$ cat src/rtl/filter_multi.sv
// Windowed signed-sample filter: on each trigger emits difference, mean, max or min of the window.
// Mean uses a restoring divider; defining FILTER_ROUND_EN rounds it half away from zero.
module filter_multi #(
    parameter int DW   = 32,
    parameter int ACCW = 64,
    parameter int CNTW = 32
) (
    input  logic                 clk_i,
    input  logic                 reset_i,
    input  logic [1:0]           mode_i,
    input  logic                 enable_i,
    input  logic                 trig_i,
    input  logic signed [DW-1:0] inp_i,
    output logic signed [DW-1:0] out_o,
    output logic                 ready_o,
    output logic                 busy_o,
    output logic [1:0]           err_o
);
    localparam int ITW = $clog2(ACCW + 1);
    localparam logic signed [ACCW-1:0] ACC_MAX = {1'b0, {(ACCW-1){1'b1}}};
    localparam logic signed [ACCW-1:0] ACC_MIN = {1'b1, {(ACCW-1){1'b0}}};
    localparam logic signed [DW-1:0]   DAT_MAX = {1'b0, {(DW-1){1'b1}}};
    localparam logic signed [DW-1:0]   DAT_MIN = {1'b1, {(DW-1){1'b0}}};
    localparam logic [CNTW-1:0]        CNT_MAX = '1;

    logic                   en_q, en_d;
    logic [1:0]             mode_q, mode_d;
    logic signed [ACCW-1:0] acc_q, acc_d;
    logic [CNTW-1:0]        cnt_q, cnt_d;
    logic signed [DW-1:0]   ref_q, ref_d, max_q, max_d, min_q, min_d;
    logic signed [DW-1:0]   out_q, out_d;
    logic                   ready_q, ready_d, busy_q, busy_d;
    logic [1:0]             err_q, err_d;
    logic [CNTW-1:0]        rem_q, rem_d, den_q, den_d;
    logic [ACCW-1:0]        quo_q, quo_d;
    logic [ITW-1:0]         it_q, it_d;
    logic                   neg_q, neg_d;

    logic signed [ACCW-1:0] inp_ext, acc_sum;
    logic [ACCW:0]          acc_raw;
    logic                   acc_ovf, cnt_sat, take;
    logic [CNTW-1:0]        cnt_inc;
    logic signed [DW-1:0]   max_nxt, min_nxt;
    logic [ACCW-1:0]        acc_mag, dvd;
    logic [CNTW:0]          rem_sh;

    always_comb begin
        inp_ext = {{(ACCW-DW){inp_i[DW-1]}}, inp_i};
        acc_raw = {acc_q[ACCW-1], acc_q} + {inp_ext[ACCW-1], inp_ext};
        // carry-out disagreeing with the sign bit means signed overflow: clamp
        acc_ovf = acc_raw[ACCW] ^ acc_raw[ACCW-1];
        acc_sum = acc_ovf ? (acc_raw[ACCW] ? ACC_MIN : ACC_MAX) : acc_raw[ACCW-1:0];
        cnt_inc = (cnt_q == CNT_MAX) ? CNT_MAX : cnt_q + CNTW'(1);
        cnt_sat = (cnt_inc == CNT_MAX);
        max_nxt = (inp_i > max_q) ? inp_i : max_q;
        min_nxt = (inp_i < min_q) ? inp_i : min_q;
        acc_mag = acc_sum[ACCW-1] ? $unsigned(-acc_sum) : $unsigned(acc_sum);
`ifdef FILTER_ROUND_EN
        dvd = acc_mag + ACCW'(cnt_inc >> 1);
`else
        dvd = acc_mag;
`endif
        rem_sh = {rem_q, quo_q[ACCW-1]};
    end

    always_comb begin
        en_d    = enable_i;
        mode_d  = mode_q;
        acc_d   = acc_q;
        cnt_d   = cnt_q;
        ref_d   = ref_q;
        max_d   = max_q;
        min_d   = min_q;
        out_d   = out_q;
        ready_d = 1'b0;
        busy_d  = busy_q;
        err_d   = err_q;
        rem_d   = rem_q;
        quo_d   = quo_q;
        den_d   = den_q;
        it_d    = it_q;
        neg_d   = neg_q;
        take    = 1'b0;

        // the divider keeps running regardless of enable so a started mean always completes
        if (busy_q) begin
            if (it_q != ITW'(ACCW)) begin
                if (rem_sh >= {1'b0, den_q}) begin
                    rem_d = CNTW'(rem_sh - {1'b0, den_q});
                    quo_d = {quo_q[ACCW-2:0], 1'b1};
                end else begin
                    rem_d = rem_sh[CNTW-1:0];
                    quo_d = {quo_q[ACCW-2:0], 1'b0};
                end
                it_d = it_q + ITW'(1);
            end else begin
                out_d   = DW'(neg_q ? -quo_q : quo_q);
                ready_d = 1'b1;
                busy_d  = 1'b0;
            end
        end

        if (enable_i && !en_q) begin
            mode_d = mode_i;
            err_d  = 2'b00;
            ref_d  = inp_i;
            max_d  = inp_i;
            min_d  = inp_i;
            acc_d  = inp_ext;
            cnt_d  = CNTW'(1);
        end else if (enable_i) begin
            take  = trig_i && !busy_q;
            acc_d = acc_sum;
            cnt_d = cnt_inc;
            max_d = max_nxt;
            min_d = min_nxt;
            if (acc_ovf || cnt_sat) err_d[0] = 1'b1;
            if (trig_i && busy_q)   err_d[1] = 1'b1;
            if (take) begin
                case (mode_q)
                    2'd0: begin
                        out_d   = inp_i - ref_q;
                        ref_d   = inp_i;
                        ready_d = 1'b1;
                    end
                    2'd1: begin
                        acc_d  = '0;
                        cnt_d  = '0;
                        busy_d = 1'b1;
                        rem_d  = '0;
                        quo_d  = dvd;
                        den_d  = cnt_inc;
                        it_d   = '0;
                        neg_d  = acc_sum[ACCW-1];
                    end
                    default: begin
                        out_d   = mode_q[0] ? min_nxt : max_nxt;
                        ready_d = 1'b1;
                        // identity values so the next sample starts a fresh extreme
                        max_d   = DAT_MIN;
                        min_d   = DAT_MAX;
                    end
                endcase
            end
        end
    end

    always_ff @(posedge clk_i) begin
        if (reset_i) begin
            en_q    <= 1'b0;
            mode_q  <= '0;
            acc_q   <= '0;
            cnt_q   <= '0;
            ref_q   <= '0;
            max_q   <= '0;
            min_q   <= '0;
            out_q   <= '0;
            ready_q <= 1'b0;
            busy_q  <= 1'b0;
            err_q   <= '0;
            rem_q   <= '0;
            quo_q   <= '0;
            den_q   <= '0;
            it_q    <= '0;
            neg_q   <= 1'b0;
        end else begin
            en_q    <= en_d;
            mode_q  <= mode_d;
            acc_q   <= acc_d;
            cnt_q   <= cnt_d;
            ref_q   <= ref_d;
            max_q   <= max_d;
            min_q   <= min_d;
            out_q   <= out_d;
            ready_q <= ready_d;
            busy_q  <= busy_d;
            err_q   <= err_d;
            rem_q   <= rem_d;
            quo_q   <= quo_d;
            den_q   <= den_d;
            it_q    <= it_d;
            neg_q   <= neg_d;
        end
    end

    assign out_o   = out_q;
    assign ready_o = ready_q;
    assign busy_o  = busy_q;
    assign err_o   = err_q;
endmodule

$ cat config.mk
export PLATFORM = asap7
export DESIGN_NAME = filter_multi
export DESIGN_NICKNAME = d
export VERILOG_FILES = /design/src/rtl/filter_multi.sv
export SDC_FILE = /design/constraint.sdc
export NUM_CORES = 1
export LEC_CHECK = 0
export BUFFER_PORTS_ARGS = -buffer_cell BUFx2_ASAP7_75t_R
export CAP_MARGIN = 20
export CORE_MARGIN = 2.5
export CORE_UTILIZATION = 28
export CORNER = BC
export DETAILED_ROUTE_END_ITERATION = 6
export HOLD_SLACK_MARGIN = 15.0
export PLACE_DENSITY = 0.57
export SLEW_MARGIN = 5
export SYNTH_ARGS = -nofsm -noshare
export SYNTH_HDL_FRONTEND = slang
export SYNTH_SLANG_ARGS = --single-unit
$ cat constraint.sdc
# times in ps, capacitances in fF
create_clock -name clk_i -period 770 [get_ports clk_i]
set_clock_uncertainty 5 [all_clocks]
set_input_delay 115.5 -clock clk_i [delete_from_list [all_inputs] [get_ports clk_i]]
set_output_delay 115.5 -clock clk_i [all_outputs]
set_load 10 [all_outputs]
After elaboration in Yosys (flattened, before gate mapping)
Cells that the tools add are included.
{"block": "totals", "regBits": 367, "inputBits": 38, "output_inout_bits": 36, "elab_cells": 116}
{"block": "op_classes", "addsub": 7, "n_lt_le_gt_ge": 3, "n_eq_ne": 4, "muxes": 66, "n_bitwise": 2, "reduce_logical": 16}
{"op": "32-bit 2-to-1 mux", "count": 31}
{"op": "64-bit 2-to-1 mux", "count": 13}
{"op": "64-bit by 32-bit adder with 65-bit output", "count": 1}
{"op": "32-bit equality test (second input constant)", "count": 2}
{"op": "64-bit negation", "count": 1}
{"op": "32-bit one-hot mux with 2 select lines", "count": 1}
{"op": "32-bit subtractor", "count": 2}
{"op": "7-bit 2-to-1 mux", "count": 6}
{"op": "33-bit by 32-bit greater-or-equal comparator with 1-bit output", "count": 1}
{"op": "32-bit by 1-bit adder with 32-bit output (second input constant)", "count": 1}
{"op": "32-bit > comparator", "count": 1}
{"op": "32-bit < comparator", "count": 1}
{"op": "32-bit negation", "count": 1}
{"op": "1-bit 2-to-1 mux", "count": 15}
{"op": "7-bit by 1-bit adder with 7-bit output (second input constant)", "count": 1}
{"op": "7-bit inequality test (second input constant)", "count": 1}
{"op": "2-bit nonzero test", "count": 3}
{"op": "2-bit AND reduction", "count": 2}
{"op": "4-bit AND reduction", "count": 1}
{"op": "2-bit OR reduction", "count": 2}
{"op": "1-bit logical AND", "count": 3}
{"op": "3-bit AND reduction", "count": 1}
{"op": "2-bit by 1-bit equality test with 1-bit output (second input constant)", "count": 1}
{"op": "1-bit zero test", "count": 2}
{"op": "4 further kinds", "count": 4}

Longest topological paths before layout
Gate-level depths: netlist of the first run.
{"block": "logic_depth", "ltp_word": 9, "mapped_depth": 28, "mapped_depth_nobuf": 23}

Worst setup path after synthesis of the first run
OpenSTA, ideal clock, no wires.
{"block": "synth_path", "kind": "input to register", "startpoint": "input port inp_i[4]", "endpoint": "register quo_q[61]", "setup_time_ps": 15.1, "arrival_ps": 758.8, "t_required_ps": 749.9, "slack_ps": -9.0, "cell_stages": 26, "path_buffers": 7, "cell_sequence": "BUFx3 > XNOR2x2 > AND4x1 > OA211x2 > OA21x2 > OA21x2 > OA211x2 > AND3x1 > OA21x2 > AO31x2 > BUFx3 > BUFx2 > BUFx2 > FAx1 > NAND2x1 > BUFx2 > BUFx2 > AND2x2 > AO221x1 > OR4x1 > OR4x1 > BUFx3 > OR4x1 > NOR3x1 > AND5x1 > OA31x2"}
{"block": "synth_via", "elab_chain_len": 9, "word_cells_on_any_way": 10, "cone_classes": "add/sub (2); mux (7); bitwise (1)"}
{"item": "start: declaration", "line": "13", "source": "input logic signed [DW-1:0] inp_i,"}
{"item": "64-bit by 32-bit adder with 65-bit output (*)", "line": "49", "source": "acc_raw = {acc_q[ACCW-1], acc_q} + {inp_ext[ACCW-1], inp_ext};"}
{"item": "64-bit 2-to-1 mux / 1-bit XOR (equally long branches)", "line": "52, 51"}
{"item": "64-bit 2-to-1 mux (*)", "line": "52", "source": "acc_sum = acc_ovf ? (acc_raw[ACCW] ? ACC_MIN : ACC_MAX) : acc_raw[ACCW-1:0];"}
{"item": "64-bit negation", "line": "57", "source": "acc_mag = acc_sum[ACCW-1] ? $unsigned(-acc_sum) : $unsigned(acc_sum);"}
{"item": "64-bit 2-to-1 mux (*)", "line": "57"}
{"item": "64-bit 2-to-1 mux (*)", "line": "120", "source": "case (mode_q)"}
{"item": "64-bit 2-to-1 mux (*)", "line": "119", "source": "if (take) begin"}
{"item": "64-bit 2-to-1 mux (*)", "line": "111", "source": "end else if (enable_i) begin"}
{"item": "64-bit 2-to-1 mux (*)", "line": "103", "source": "if (enable_i && !en_q) begin"}
{"item": "end signal: assignment", "line": "179", "source": "quo_q <= quo_d;"}
{"item": "end: declaration", "line": "35", "source": "logic [ACCW-1:0] quo_q, quo_d;"}
Every way passes the cells marked *; elsewhere a longest branch is shown, timed or not.
A chain may end at the register's enable or synchronous reset.

Worst setup path in the final report of the first run
{"block": "layout_path", "startpoint": "register acc_q[5]", "endpoint": "register quo_q[61]"}
{"block": "layout_via", "elab_chain_len": 9, "word_cells_on_any_way": 10, "cone_classes": "add/sub (2); mux (7); bitwise (1)"}
{"item": "start: declaration", "line": "28", "source": "logic signed [ACCW-1:0] acc_q, acc_d;"}
{"item": "start signal: assignment", "line": "152", "source": "acc_q <= '0;"}
{"item": "start signal: assignment", "line": "169", "source": "acc_q <= acc_d;"}
{"item": "64-bit by 32-bit adder with 65-bit output (*)", "line": "49"}
{"item": "64-bit 2-to-1 mux / 1-bit XOR (equally long branches)", "line": "52, 51"}
{"item": "64-bit 2-to-1 mux (*)", "line": "52"}
{"item": "64-bit negation", "line": "57"}
{"item": "64-bit 2-to-1 mux (*)", "line": "57"}
{"item": "64-bit 2-to-1 mux (*)", "line": "120"}
{"item": "64-bit 2-to-1 mux (*)", "line": "119"}
{"item": "64-bit 2-to-1 mux (*)", "line": "111"}
{"item": "64-bit 2-to-1 mux (*)", "line": "103"}
Marks and branches as above.

==> results of run 1 <==
## cell families after synthesis
kind of cell    Yosys count  synth area share [%]
fa+ha+maj               104                 3.067
compound gates         1283                 32.75
buf+inv                 582                 7.549
flops                   367                 23.19
xor+xnor                338                 11.74
simple gates           1098                 21.71
## cells in the mapped netlist (97+ instances only)
cell	n	share of area [%]
AO21x1	381	7.2
XOR2x2	116	4.0
AND2x2	243	4.6
AND3x1	112	2.1
OA21x2	138	3.1
OA211x2	223	5.6
XNOR2x2	222	7.7
INVx1	262	2.5
NOR2x1	154	2.9
MAJx2	97	2.8
OR3x1	109	2.1
DFFHQNx1	367	23
AO22x1	108	3.1
NAND2x1	251	4.8
BUFx2	316	5.0
## per-stage QoR
step           hold WS [ps]  cell area, um^2  power [mW]  setup slack, ps  utilization, %
6_report              33.87            471.9       2.505            106.9           28.92
3_3_place_gp          33.26            460.3       1.863            37.75           28.21
5_1_grt               34.21            471.9       2.570            93.77           28.92
3_5_place_dp          33.32            460.8       1.865            35.32           28.25
2_1_floorplan         31.77            461.6       1.738           0.9699               -
4_1_cts               33.64            471.2       2.505            114.6           28.88
## report_power, final
| part | leakage, nW | internal, mW | total [mW] | switching, mW |
|---|---|---|---|---|
| logic | 250 | 0.519 | 1.04 | 0.518 |
| registers | 60.0 | 0.762 | 0.813 | 0.0510 |
| clock network | 10.0 | 0.362 | 0.655 | 0.293 |
| total | 320 | 1.64 | 2.51 | 0.862 |
## final cells by class
class	instances	area (um^2)	area share, %
repair buffers	135	12.13	2.571
flip-flops and latches	367	107.0	22.68
inverters	262	11.49	2.435
clock buffers	37	9.842	2.086
multi-input cells	2823	319.9	67.80
clock inverters	3	0.5686	0.1205
well taps	373	10.88	2.305
## layout by cell type (no fill, tap or decap), types with 57 or more instances in the layout
master	Yosys	routed
AO21x1	381	381
DFFHQNx1	367	367
INVx1	262	261
NAND2x1	251	248
AND2x2	243	243
OA211x2	223	223
XNOR2x2	222	222
NOR2x1	154	153
OA21x2	138	138
XOR2x2	116	116
AND3x1	112	112
OR3x1	109	109
AO22x1	108	108
MAJx2	97	97
OR2x2	82	82
OAI21x1	76	76
BUFx2	316	73
OAI22x1	60	60
AOI21x1	57	57
## path summary, 6_finish.rpt
kind	start	endpoint	slack (ps)	cells past startpoint
min	cnt_q[13]	cnt_q[13]	34	1
max reg2reg	acc_q[5]	quo_q[61]	107	21
min reg2reg	cnt_q[13]	cnt_q[13]	34	1
max	acc_q[5]	quo_q[61]	107	21
## registers in the layout, indices dropped and copies added (netlist names)
| register | cells |
|---|---|
| err_o | 2 |
| den_q | 32 |
| min_q | 32 |
| mode_q | 2 |
| ref_q | 32 |
| quo_q | 64 |
| out_o | 32 |
| ready_o | 1 |
| acc_q | 64 |
| en_q | 1 |
| busy_o | 1 |
| it_q | 7 |
| cnt_q | 32 |
| rem_q | 32 |
| neg_q | 1 |
| max_q | 32 |
## metal layers
| metal | share of wire [%] | GRT usage [%] | vias up |
|---|---|---|---|
| M6 | 0 | 0 | 0 |
| M4 | 10 | 1.979 | 125 |
| M2 | 42 | 17.48 | 20274 |
| M1 | - | - | 13149 |
| M5 | 1.4 | 0.6931 | 0 |
| M7 | 0 | 0 | - |
| M3 | 47 | 13.50 | 1961 |
==> flow_metrics.py, run 1 <==
metrics = {
    "detailed_routing": {
        "route.vias.total": 35509,
        "drt-m2-wl_mm": 5.323,
        "drc": 0,
        "avgRoutedWirePerCell_um": 3.186,
        "drt_wl_total_mm": 12.75,
        "drt_first_iter_violations": 806,
        "wl_m3_mm": 5.937,
        "avgViaCountPerCell": 8.877,
        "post_route_antenna_net_violation_count": 0,
        "drt_pre_antenna_iters": 4,
        "m4_length_mm": 1.302,
    },
    "finish": {
        "num-fill-cells": 7209,
        "post_layout_nonfiller_instances": 4000,
        "syn_to_final_growth_pct": 2.230,
        "layout.nets": 3656,
        "drive_above_1_share_pct": 38.21,
        "antennaDiodeCount": 0,
    },
    "clock_tree": {
        "hold_buffers": 0,
        "cts_buffers": 22,
        "cts.sink_count": 367,
        "cts_tree": "built",
        "clkLatencyLatePin_ps": 78,
        "deepest_clock_path_buffer_count": 3,
        "ctsResizeCount": 0,
        "clkTransAtPathRegs_ps": 18,
        "number_of_levels_the_h_tree_was_split_into": 1,
        "clock_tree.root_cell": "BUFx8",
        "post-cts-setup-buffers": 0,
    },
    "yosys": {
        "postSynthAreaPerCell_um2": 0.1224,
        "synthFlopType": "DFFHQNx1",
        "postSynthRegisterBits": 367,
        "syn-cell-area_um2": 461.6,
        "seq_area_frac_synth_pct": 23.19,
        "postSynthNetCount": 3817,
        "yosys_warnings": 1,
        "async_flop_share_pct": 0,
        "synthDistinctLibCells": 41,
        "synthesis.instances": 3772,
    },
    "die": {
        "die_h_um": 45.60,
        "floorplan.core_area_um2": 1631,
        "rows": 149,
        "starting_density_of_the_core_pct": 28.29,
        "chipWidth_um": 45.60,
        "area_of_the_die_um2": 2079,
        "pin_count": 74,
    },
    "status": {
        "run_status": "finished clean",
    },
    "global_routing": {
        "maximum_number_of_pins_on_one_net_before_global_route_repair": 87,
        "grt_pass1_vias": 30153,
        "gr_util_all_layers_pct": 6.956,
        "grt-ovfl-total": 0,
        "grt_first_pass_wirelength_mm": 18.54,
    },
    "timing": {
        "fin_crit_ps": 663.1,
        "fin_setup_tns_ps": 0,
        "hold_viol_final": 0,
        "maxSlewViolCount": 0,
        "final_min_period_over_clock_period_pct": 86.12,
        "slew_headroom_pct": 19.27,
        "timing_worst_slew_pin_value_ps": 258.3,
        "report.final.setup_viol": 0,
        "rsz0062_at_grt": "false",
        "maxClockFrequency_ghz": 1.508,
    },
    "min_path": {
        "worst_hold_path_type": "reg -> reg",
    },
    "setup_path": {
        "cp-end-kind": "flip-flop",
        "required_ps": 832,
        "cp_top_family": "simple AND/OR/NAND/NOR gates",
        "crit_slowest_cell": "FAx1",
        "cp_num_buf_inv": 1,
        "most_common_cell_on_crit_path": "OA21x2",
        "critPathArrivalTime_ps": 725,
        "setup.worst_path.class": "reg -> reg",
        "worstSetupStartpointType": "flip-flop",
        "delay_contributed_by_the_slowest_stage_of_the_critical_path_ps": 55,
        "worstPathMaxFanout": 12,
        "crit_chain": "XNOR2x2 -> OA211x2 -> OA22x2 -> OA21x2 -> OA21x2 -> OA211x2 -> AND3x1 -> OA21x2 -> AO31x2 -> FAx1 -> BUFx3 -> AND2x2 -> OR3x1 -> NAND2x1 -> AO211x2 -> OR3x1 -> OR4x1 -> OR4x1 -> NOR3x1 -> AND5x1 -> OA31x2",
    },
    "placed_design": {
        "port_buffers": 73,
        "routabilityCongestion": 0.5877,
        "post-dp-hpwl_mm": 9.200,
        "placed_cells": 3958,
    },
    "run": {
        "drv_cap": 0,
    },
    "pwr": {
        "ir_drop_mv": 2.000,
        "powerDensity_nw_per_um2": 5309,
        "cellLeakagePower_nw": 320.0,
    },
}
No activity file was read; power rests on OpenSTA's default activity.
==> inputs of run 2 (changes only) <==
--- a/config.mk
+++ b/config.mk
@@ -7,12 +7,12 @@
 export LEC_CHECK = 0
 export BUFFER_PORTS_ARGS = -buffer_cell BUFx2_ASAP7_75t_R
 export CAP_MARGIN = 20
-export CORE_MARGIN = 2.5
-export CORE_UTILIZATION = 28
+export CORE_MARGIN = 2
+export CORE_UTILIZATION = 41
 export CORNER = BC
 export DETAILED_ROUTE_END_ITERATION = 6
 export HOLD_SLACK_MARGIN = 15.0
-export PLACE_DENSITY = 0.57
+export PLACE_DENSITY = 0.72
 export SLEW_MARGIN = 5
 export SYNTH_ARGS = -nofsm -noshare
 export SYNTH_HDL_FRONTEND = slang
==> run 2 against run 1 <==
Critical path depth stayed put. Sequential power hardly changed. Global-route usage is 2.7 points higher. Via count is 0.96% higher. Highest routed layer is now M6. Largest power group unchanged.
==> flow_metrics.py, run 2 (synthesized netlist as in run 1, its figures left out) <==
metrics = {
    "detailed_routing": {
        "avgViaCountPerCell": 9.078,
        "drt_pre_antenna_iters": 4,
        "route.vias.total": 35850,
        "post_route_antenna_net_violation_count": 0,
        "drt_first_iter_violations": 937,
        "drt_wl_total_mm": 11.87,
        "drc": 0,
        "avgRoutedWirePerCell_um": 3.007,
    },
    "timing": {
        "fin_setup_tns_ps": 0,
        "maxSlewViolCount": 0,
        "final_min_period_over_clock_period_pct": 89.81,
        "slew_headroom_pct": 16.08,
        "fin_crit_ps": 691.5,
        "timing_worst_slew_pin_value_ps": 268.5,
        "rsz0062_at_grt": "false",
        "hold_viol_final": 0,
        "whs_ps": 33.62,
        "maxClockFrequency_ghz": 1.446,
        "report.final.setup_viol": 0,
    },
    "setup_path": {
        "critPathCapture": "quo_q[61]",
        "worstSetupStartpointType": "flip-flop",
        "setup.worst_path.class": "reg -> reg",
        "r2r_slack_ps": 78,
        "timing.reg2reg.worst_path_depth": 21,
        "startpoint": "acc_q[5]",
        "critPathArrivalTime_ps": 753,
        "cp-end-kind": "flip-flop",
        "worstPathMaxFanout": 22,
        "required_ps": 831,
        "delay_contributed_by_the_slowest_stage_of_the_critical_path_ps": 86,
        "worst_r2r_src": "acc_q[5]",
        "worstReg2RegEnd": "quo_q[61]",
        "crit_chain": "XNOR2x2 -> OA211x2 -> OA22x2 -> OA21x2 -> OA21x2 -> OA211x2 -> AND3x1 -> OA21x2 -> AO31x2 -> FAx1 -> NAND2x2 -> NAND2x1 -> OA211x2 -> NAND2x1 -> AO211x2 -> OR3x1 -> OR4x1 -> OR4x1 -> NOR3x1 -> AND5x1 -> OA31x2",
        "crit_slowest_cell": "FAx1",
    },
    "finish": {
        "mostFrequentLayoutCell": "AO21x1",
        "syn_to_final_growth_pct": 1.813,
        "antennaDiodeCount": 0,
        "layout_common_cells": "AO21x1 (381), DFFHQNx1 (367), INVx1 (261)",
        "final_cell_area_excluding_filler_cells_um2": 469.9,
        "top_regs": "acc_q: 64 flops, quo_q: 64 flops",
        "layout.core_utilization_pct": 42.27,
        "layout.nets": 3672,
        "num-fill-cells": 5291,
        "drive_above_1_share_pct": 38.45,
    },
    "pwr": {
        "net_sw_share_pct": 34.48,
        "net-switching-power_uw": 848.5,
        "powerDensity_nw_per_um2": 5236,
        "clockPowerShare_pct": 25.3,
        "cellInternalPower_mw": 1.612,
        "cellLeakagePower_nw": 319.0,
        "ir_drop_mv": 2.335,
        "seqPwrFrac_pct": 33.0,
        "comb_power_share_pct": 41.7,
    },
    "global_routing": {
        "grt_first_pass_wirelength_mm": 17.50,
        "gr_util_all_layers_pct": 9.656,
        "grt-ovfl-total": 0,
        "grt_pass1_vias": 30175,
        "maximum_number_of_pins_on_one_net_before_global_route_repair": 84,
    },
    "min_path": {
        "timing.hold.worst_path_depth": 1,
        "worst_hold_path_type": "reg -> reg",
    },
    "clock_tree": {
        "deepest_clock_path_buffer_count": 3,
        "clkTransAtPathRegs_ps": 16,
        "cts_buffers": 22,
        "hold_buffers": 0,
        "clkLatencyLatePin_ps": 79,
        "number_of_levels_the_h_tree_was_split_into": 1,
        "cts_tree": "built",
        "clock_tree.root_cell": "BUFx8",
        "cts.sink_count": 367,
        "ctsResizeCount": 0,
        "post-cts-setup-buffers": 0,
    },
    "die": {
        "starting_density_of_the_core_pct": 41.51,
        "die_h_um": 37.55,
        "area_of_the_die_um2": 1410,
        "pin_count": 74,
        "rows": 123,
        "floorplan.core_area_um2": 1112,
        "chipWidth_um": 37.55,
    },
    "placed_design": {
        "post-dp-hpwl_mm": 8.611,
        "placement.cell_area_um2": 460.0,
        "port_buffers": 73,
        "routabilityCongestion": 0.6076,
    },
    "run": {
        "drv_cap": 0,
    },
    "status": {
        "run_status": "finished clean",
    },
}
## run 2: layer usage
metal  wire length, um  global-route usage, %  vias to the layer above
M6                   3                      0                        0
M7                   0                      0                        -
M2                4547                  24.31                    19871
M5                 192                  1.061                        2
M3                5529                  18.92                     2626
M1                   -                      -                    13179
M4                1600                  2.513                      172
## run 2: worst min-delay path by stage
| stage | endpoint | slack (ps) | from |
|---|---|---|---|
| after global placement | cnt_q[13] | 33 | cnt_q[13] |
| after floorplan | cnt_q[13] | 32 | cnt_q[13] |
| final | cnt_q[17] | 34 | cnt_q[17] |
| after global routing | cnt_q[17] | 35 | cnt_q[17] |
| after CTS | cnt_q[17] | 34 | cnt_q[17] |
| after detailed placement | cnt_q[17] | 33 | cnt_q[17] |
## run 2: metrics by stage
step / instances / worst slack [ps] / total power, mW
floorplan: 3772 / 0.9699 / 1.738
global placement: 3911 / 19.64 / 1.845
detailed placement: 3911 / 15.51 / 1.848
CTS: 3949 / 86.96 / 2.453
global route: 3949 / 69.20 / 2.515
finish: 3949 / 78.45 / 2.461
## run 2: cell type report
class	instances	area, um^2	area share, %
Timing Repair Buffer	151	12.57	2.674
Tap cell	308	8.981	1.911
Clock buffer	31	8.777	1.868
Inverter	262	11.49	2.445
Clock inverter	7	1.166	0.2482
Multi-Input combinational cell	2823	319.9	68.08
Sequential cell	367	107.0	22.77
## run 2: power by group through the flow
stage | clock (mW) | combinational (mW) | sequential, mW
3_5_place_dp | 0 | 1.01 | 0.835
2_1_floorplan | 0 | 0.921 | 0.817
6_report | 0.622 | 1.03 | 0.812
4_1_cts | 0.625 | 1.02 | 0.813
5_1_grt | 0.644 | 1.06 | 0.814
3_3_place_gp | 0 | 1.01 | 0.835
## run 2: worst max-delay path: cells and delay by family, from the launching register on
kind                     cells  cell delay (ps)
AO/OA/AOI/OAI               10              225
adder cells (fa/ha/maj)      1               86
flip-flops                   1               52
AND/OR/NAND/NOR              9              260
XOR/XNOR                     1               34
==> inputs of run 3 (changes only) <==
--- a/config.mk
+++ b/config.mk
@@ -12,7 +12,7 @@
 export CORNER = BC
 export DETAILED_ROUTE_END_ITERATION = 6
 export HOLD_SLACK_MARGIN = 15.0
-export PLACE_DENSITY = 0.72
+export PLACE_DENSITY = 0.63
 export SLEW_MARGIN = 5
 export SYNTH_ARGS = -nofsm -noshare
 export SYNTH_HDL_FRONTEND = slang
==> run 3 against run 2 <==
The run now ends with slew limit unresolved. Combinational power is essentially flat. Flip-flop and latch count is the same. Sequential share of layout area is essentially flat. Sequential power is essentially flat. Register-to-register slack is essentially flat. Non-clock buffer count shrank 14. Worst hold slack lost 1.1 ps. Via count shrank 1.3%.
==> flow_metrics.py, run 3 (synthesized netlist as in run 1, its figures left out) <==
metrics = {
    "timing": {
        "final_min_period_over_clock_period_pct": 89.79,
        "slew_headroom_pct": -2.076,
        "hold_viol_final": 0,
        "fin_setup_tns_ps": 0,
        "maxClockFrequency_ghz": 1.446,
        "rsz0062_at_grt": "false",
        "maxSlewViolCount": 10,
        "timing_worst_slew_pin_value_ps": 326.6,
        "fin_crit_ps": 691.4,
        "report.final.setup_viol": 0,
    },
    "detailed_routing": {
        "m4_length_mm": 1.363,
        "avgRoutedWirePerCell_um": 3.121,
        "route.vias.total": 35392,
        "drt_pre_antenna_iters": 5,
        "drt_first_iter_violations": 985,
        "drt-m2-wl_mm": 5.021,
        "wl_m3_mm": 5.701,
        "drt_wl_total_mm": 12.28,
        "post_route_antenna_net_violation_count": 0,
        "avgViaCountPerCell": 8.992,
        "drc": 0,
    },
    "global_routing": {
        "top_usage_layer": "M2",
        "gr_util_all_layers_pct": 9.972,
        "grt_pass1_vias": 29715,
        "grt_first_pass_wirelength_mm": 17.84,
        "global_route.usage.m4_pct": 2.798,
        "use_m3_pct": 19.42,
        "grt-ovfl-total": 0,
        "globalRoutem2Util_pct": 25.01,
        "maximum_number_of_pins_on_one_net_before_global_route_repair": 67,
    },
    "setup_path": {
        "delay_contributed_by_the_slowest_stage_of_the_critical_path_ps": 75,
        "worst_r2r_src": "acc_q[5]",
        "worstPathMaxFanout": 50,
        "critPathArrivalTime_ps": 750,
        "worstReg2RegEnd": "quo_q[46]",
        "worstSetupStartpointType": "flip-flop",
        "setup.worst_path.class": "reg -> reg",
        "cp-end-kind": "flip-flop",
        "r2r_slack_ps": 79,
        "required_ps": 828,
        "crit_slowest_cell": "FAx1",
        "crit_chain": "XNOR2x2 -> OA211x2 -> OA22x2 -> OA21x2 -> OA21x2 -> OA211x2 -> AND3x1 -> OA21x2 -> AO31x2 -> FAx1 -> NAND2x2 -> BUFx6f -> OA211x2 -> AOI221x1 -> INVx1 -> OR5x1 -> OR3x1 -> OA21x2 -> XOR2x2 -> OA211x2",
        "timing.reg2reg.worst_path_depth": 20,
    },
    "die": {
        "floorplan.core_area_um2": 1112,
        "area_of_the_die_um2": 1410,
        "rows": 123,
        "die_h_um": 37.55,
        "starting_density_of_the_core_pct": 41.51,
        "chipWidth_um": 37.55,
        "pin_count": 74,
    },
    "clock_tree": {
        "cts_buffers": 23,
        "number_of_levels_the_h_tree_was_split_into": 1,
        "cts.sink_count": 367,
        "clkLatencyLatePin_ps": 82,
        "post-cts-setup-buffers": 0,
        "hold_buffers": 0,
        "cts_tree": "built",
        "ctsResizeCount": 0,
        "clkTransAtPathRegs_ps": 17,
        "clock_tree.root_cell": "BUFx8",
        "deepest_clock_path_buffer_count": 3,
    },
    "pwr": {
        "cellLeakagePower_nw": 318.5,
        "report.power.total_mw": 2.463,
        "ir_drop_mv": 2.326,
        "powerDensity_nw_per_um2": 5252,
    },
    "finish": {
        "layout_common_cells": "AO21x1 (381), DFFHQNx1 (367), INVx1 (261)",
        "drive_above_1_share_pct": 38.23,
        "mostFrequentLayoutCell": "AO21x1",
        "layout.nets": 3659,
        "antennaDiodeCount": 0,
        "syn_to_final_growth_pct": 1.620,
        "top_regs": "acc_q: 64 flops, quo_q: 64 flops",
        "layout.core_utilization_pct": 42.19,
    },
    "placed_design": {
        "routabilityCongestion": 0.5883,
        "post-dp-hpwl_mm": 8.802,
        "port_buffers": 73,
    },
    "run": {
        "drv_cap": 0,
    },
    "min_path": {
        "worst_hold_path_type": "reg -> reg",
        "min_delay_startpoint": "quo_q[48]",
        "timing.hold.worst_path_depth": 1,
        "min_to": "quo_q[49]",
    },
    "status": {
        "failed_checks": "slew limit",
        "run_status": "finished with violations",
    },
}
## run 3: through the flow
stage | hold slack [ps] | instances | area (um^2) | setup WS (ps)
after floorplan | 31.77 | 3772 | 461.6 | 0.9699
after CTS | 33.53 | 3936 | 469.1 | 92.29
after global routing | 34.36 | 3936 | 469.1 | 72.19
after global placement | 33.09 | 3895 | 458.5 | 25.47
after detailed placement | 33.17 | 3897 | 458.9 | 15.43
final | 32.51 | 3936 | 469.1 | 78.61
## run 3: worst max-delay path, delay by kind of cell (launching register included)
kind | cells | cell delay (ps)
buffers and inverters | 2 | 47
DFF | 1 | 53
adders and majority gates | 1 | 75
xor gates and xnor gates | 2 | 58
AOI/OAI and AO/OA | 11 | 277
and+or+nand+nor | 4 | 133
## run 3: routing by layer
| metal | up-vias | share of wire (%) |
|---|---|---|
| M1 | 13153 | - |
| M2 | 19919 | 41 |
| M3 | 2187 | 46 |
| M4 | 133 | 11 |
| M5 | 0 | 1.6 |
| M6 | 0 | 0 |
| M7 | - | 0 |
## run 3: worst max path at each step
| stage | end | startpoint | depth (start not counted) | slack [ps] |
|---|---|---|---|---|
| global placement | quo_q[59] | inp_i[5] | 24 | 25 |
| CTS | quo_q[59] | acc_q[5] | 22 | 92 |
| floorplan | quo_q[61] | inp_i[4] | 26 | 1 |
| global route | quo_q[59] | acc_q[5] | 22 | 72 |
| detailed placement | quo_q[59] | inp_i[5] | 24 | 15 |
| finish | quo_q[46] | acc_q[5] | 20 | 79 |
## run 3: layout make-up
cell class                      count  area, um^2
Multi-Input combinational cell   2823       319.9
Timing Repair Buffer              137       11.49
Tap cell                          308       8.981
Clock buffer                       32       8.690
Inverter                          262       11.49
Fill cell                        5466       642.8
Clock inverter                      7       1.443
Sequential cell                   367       107.0
## run 3: report_power, final
group          internal (mW)  leakage (nW)  switching (mW)
Sequential             0.763          60.0          0.0500
Clock                  0.329          9.39           0.293
Combinational          0.518           249           0.511
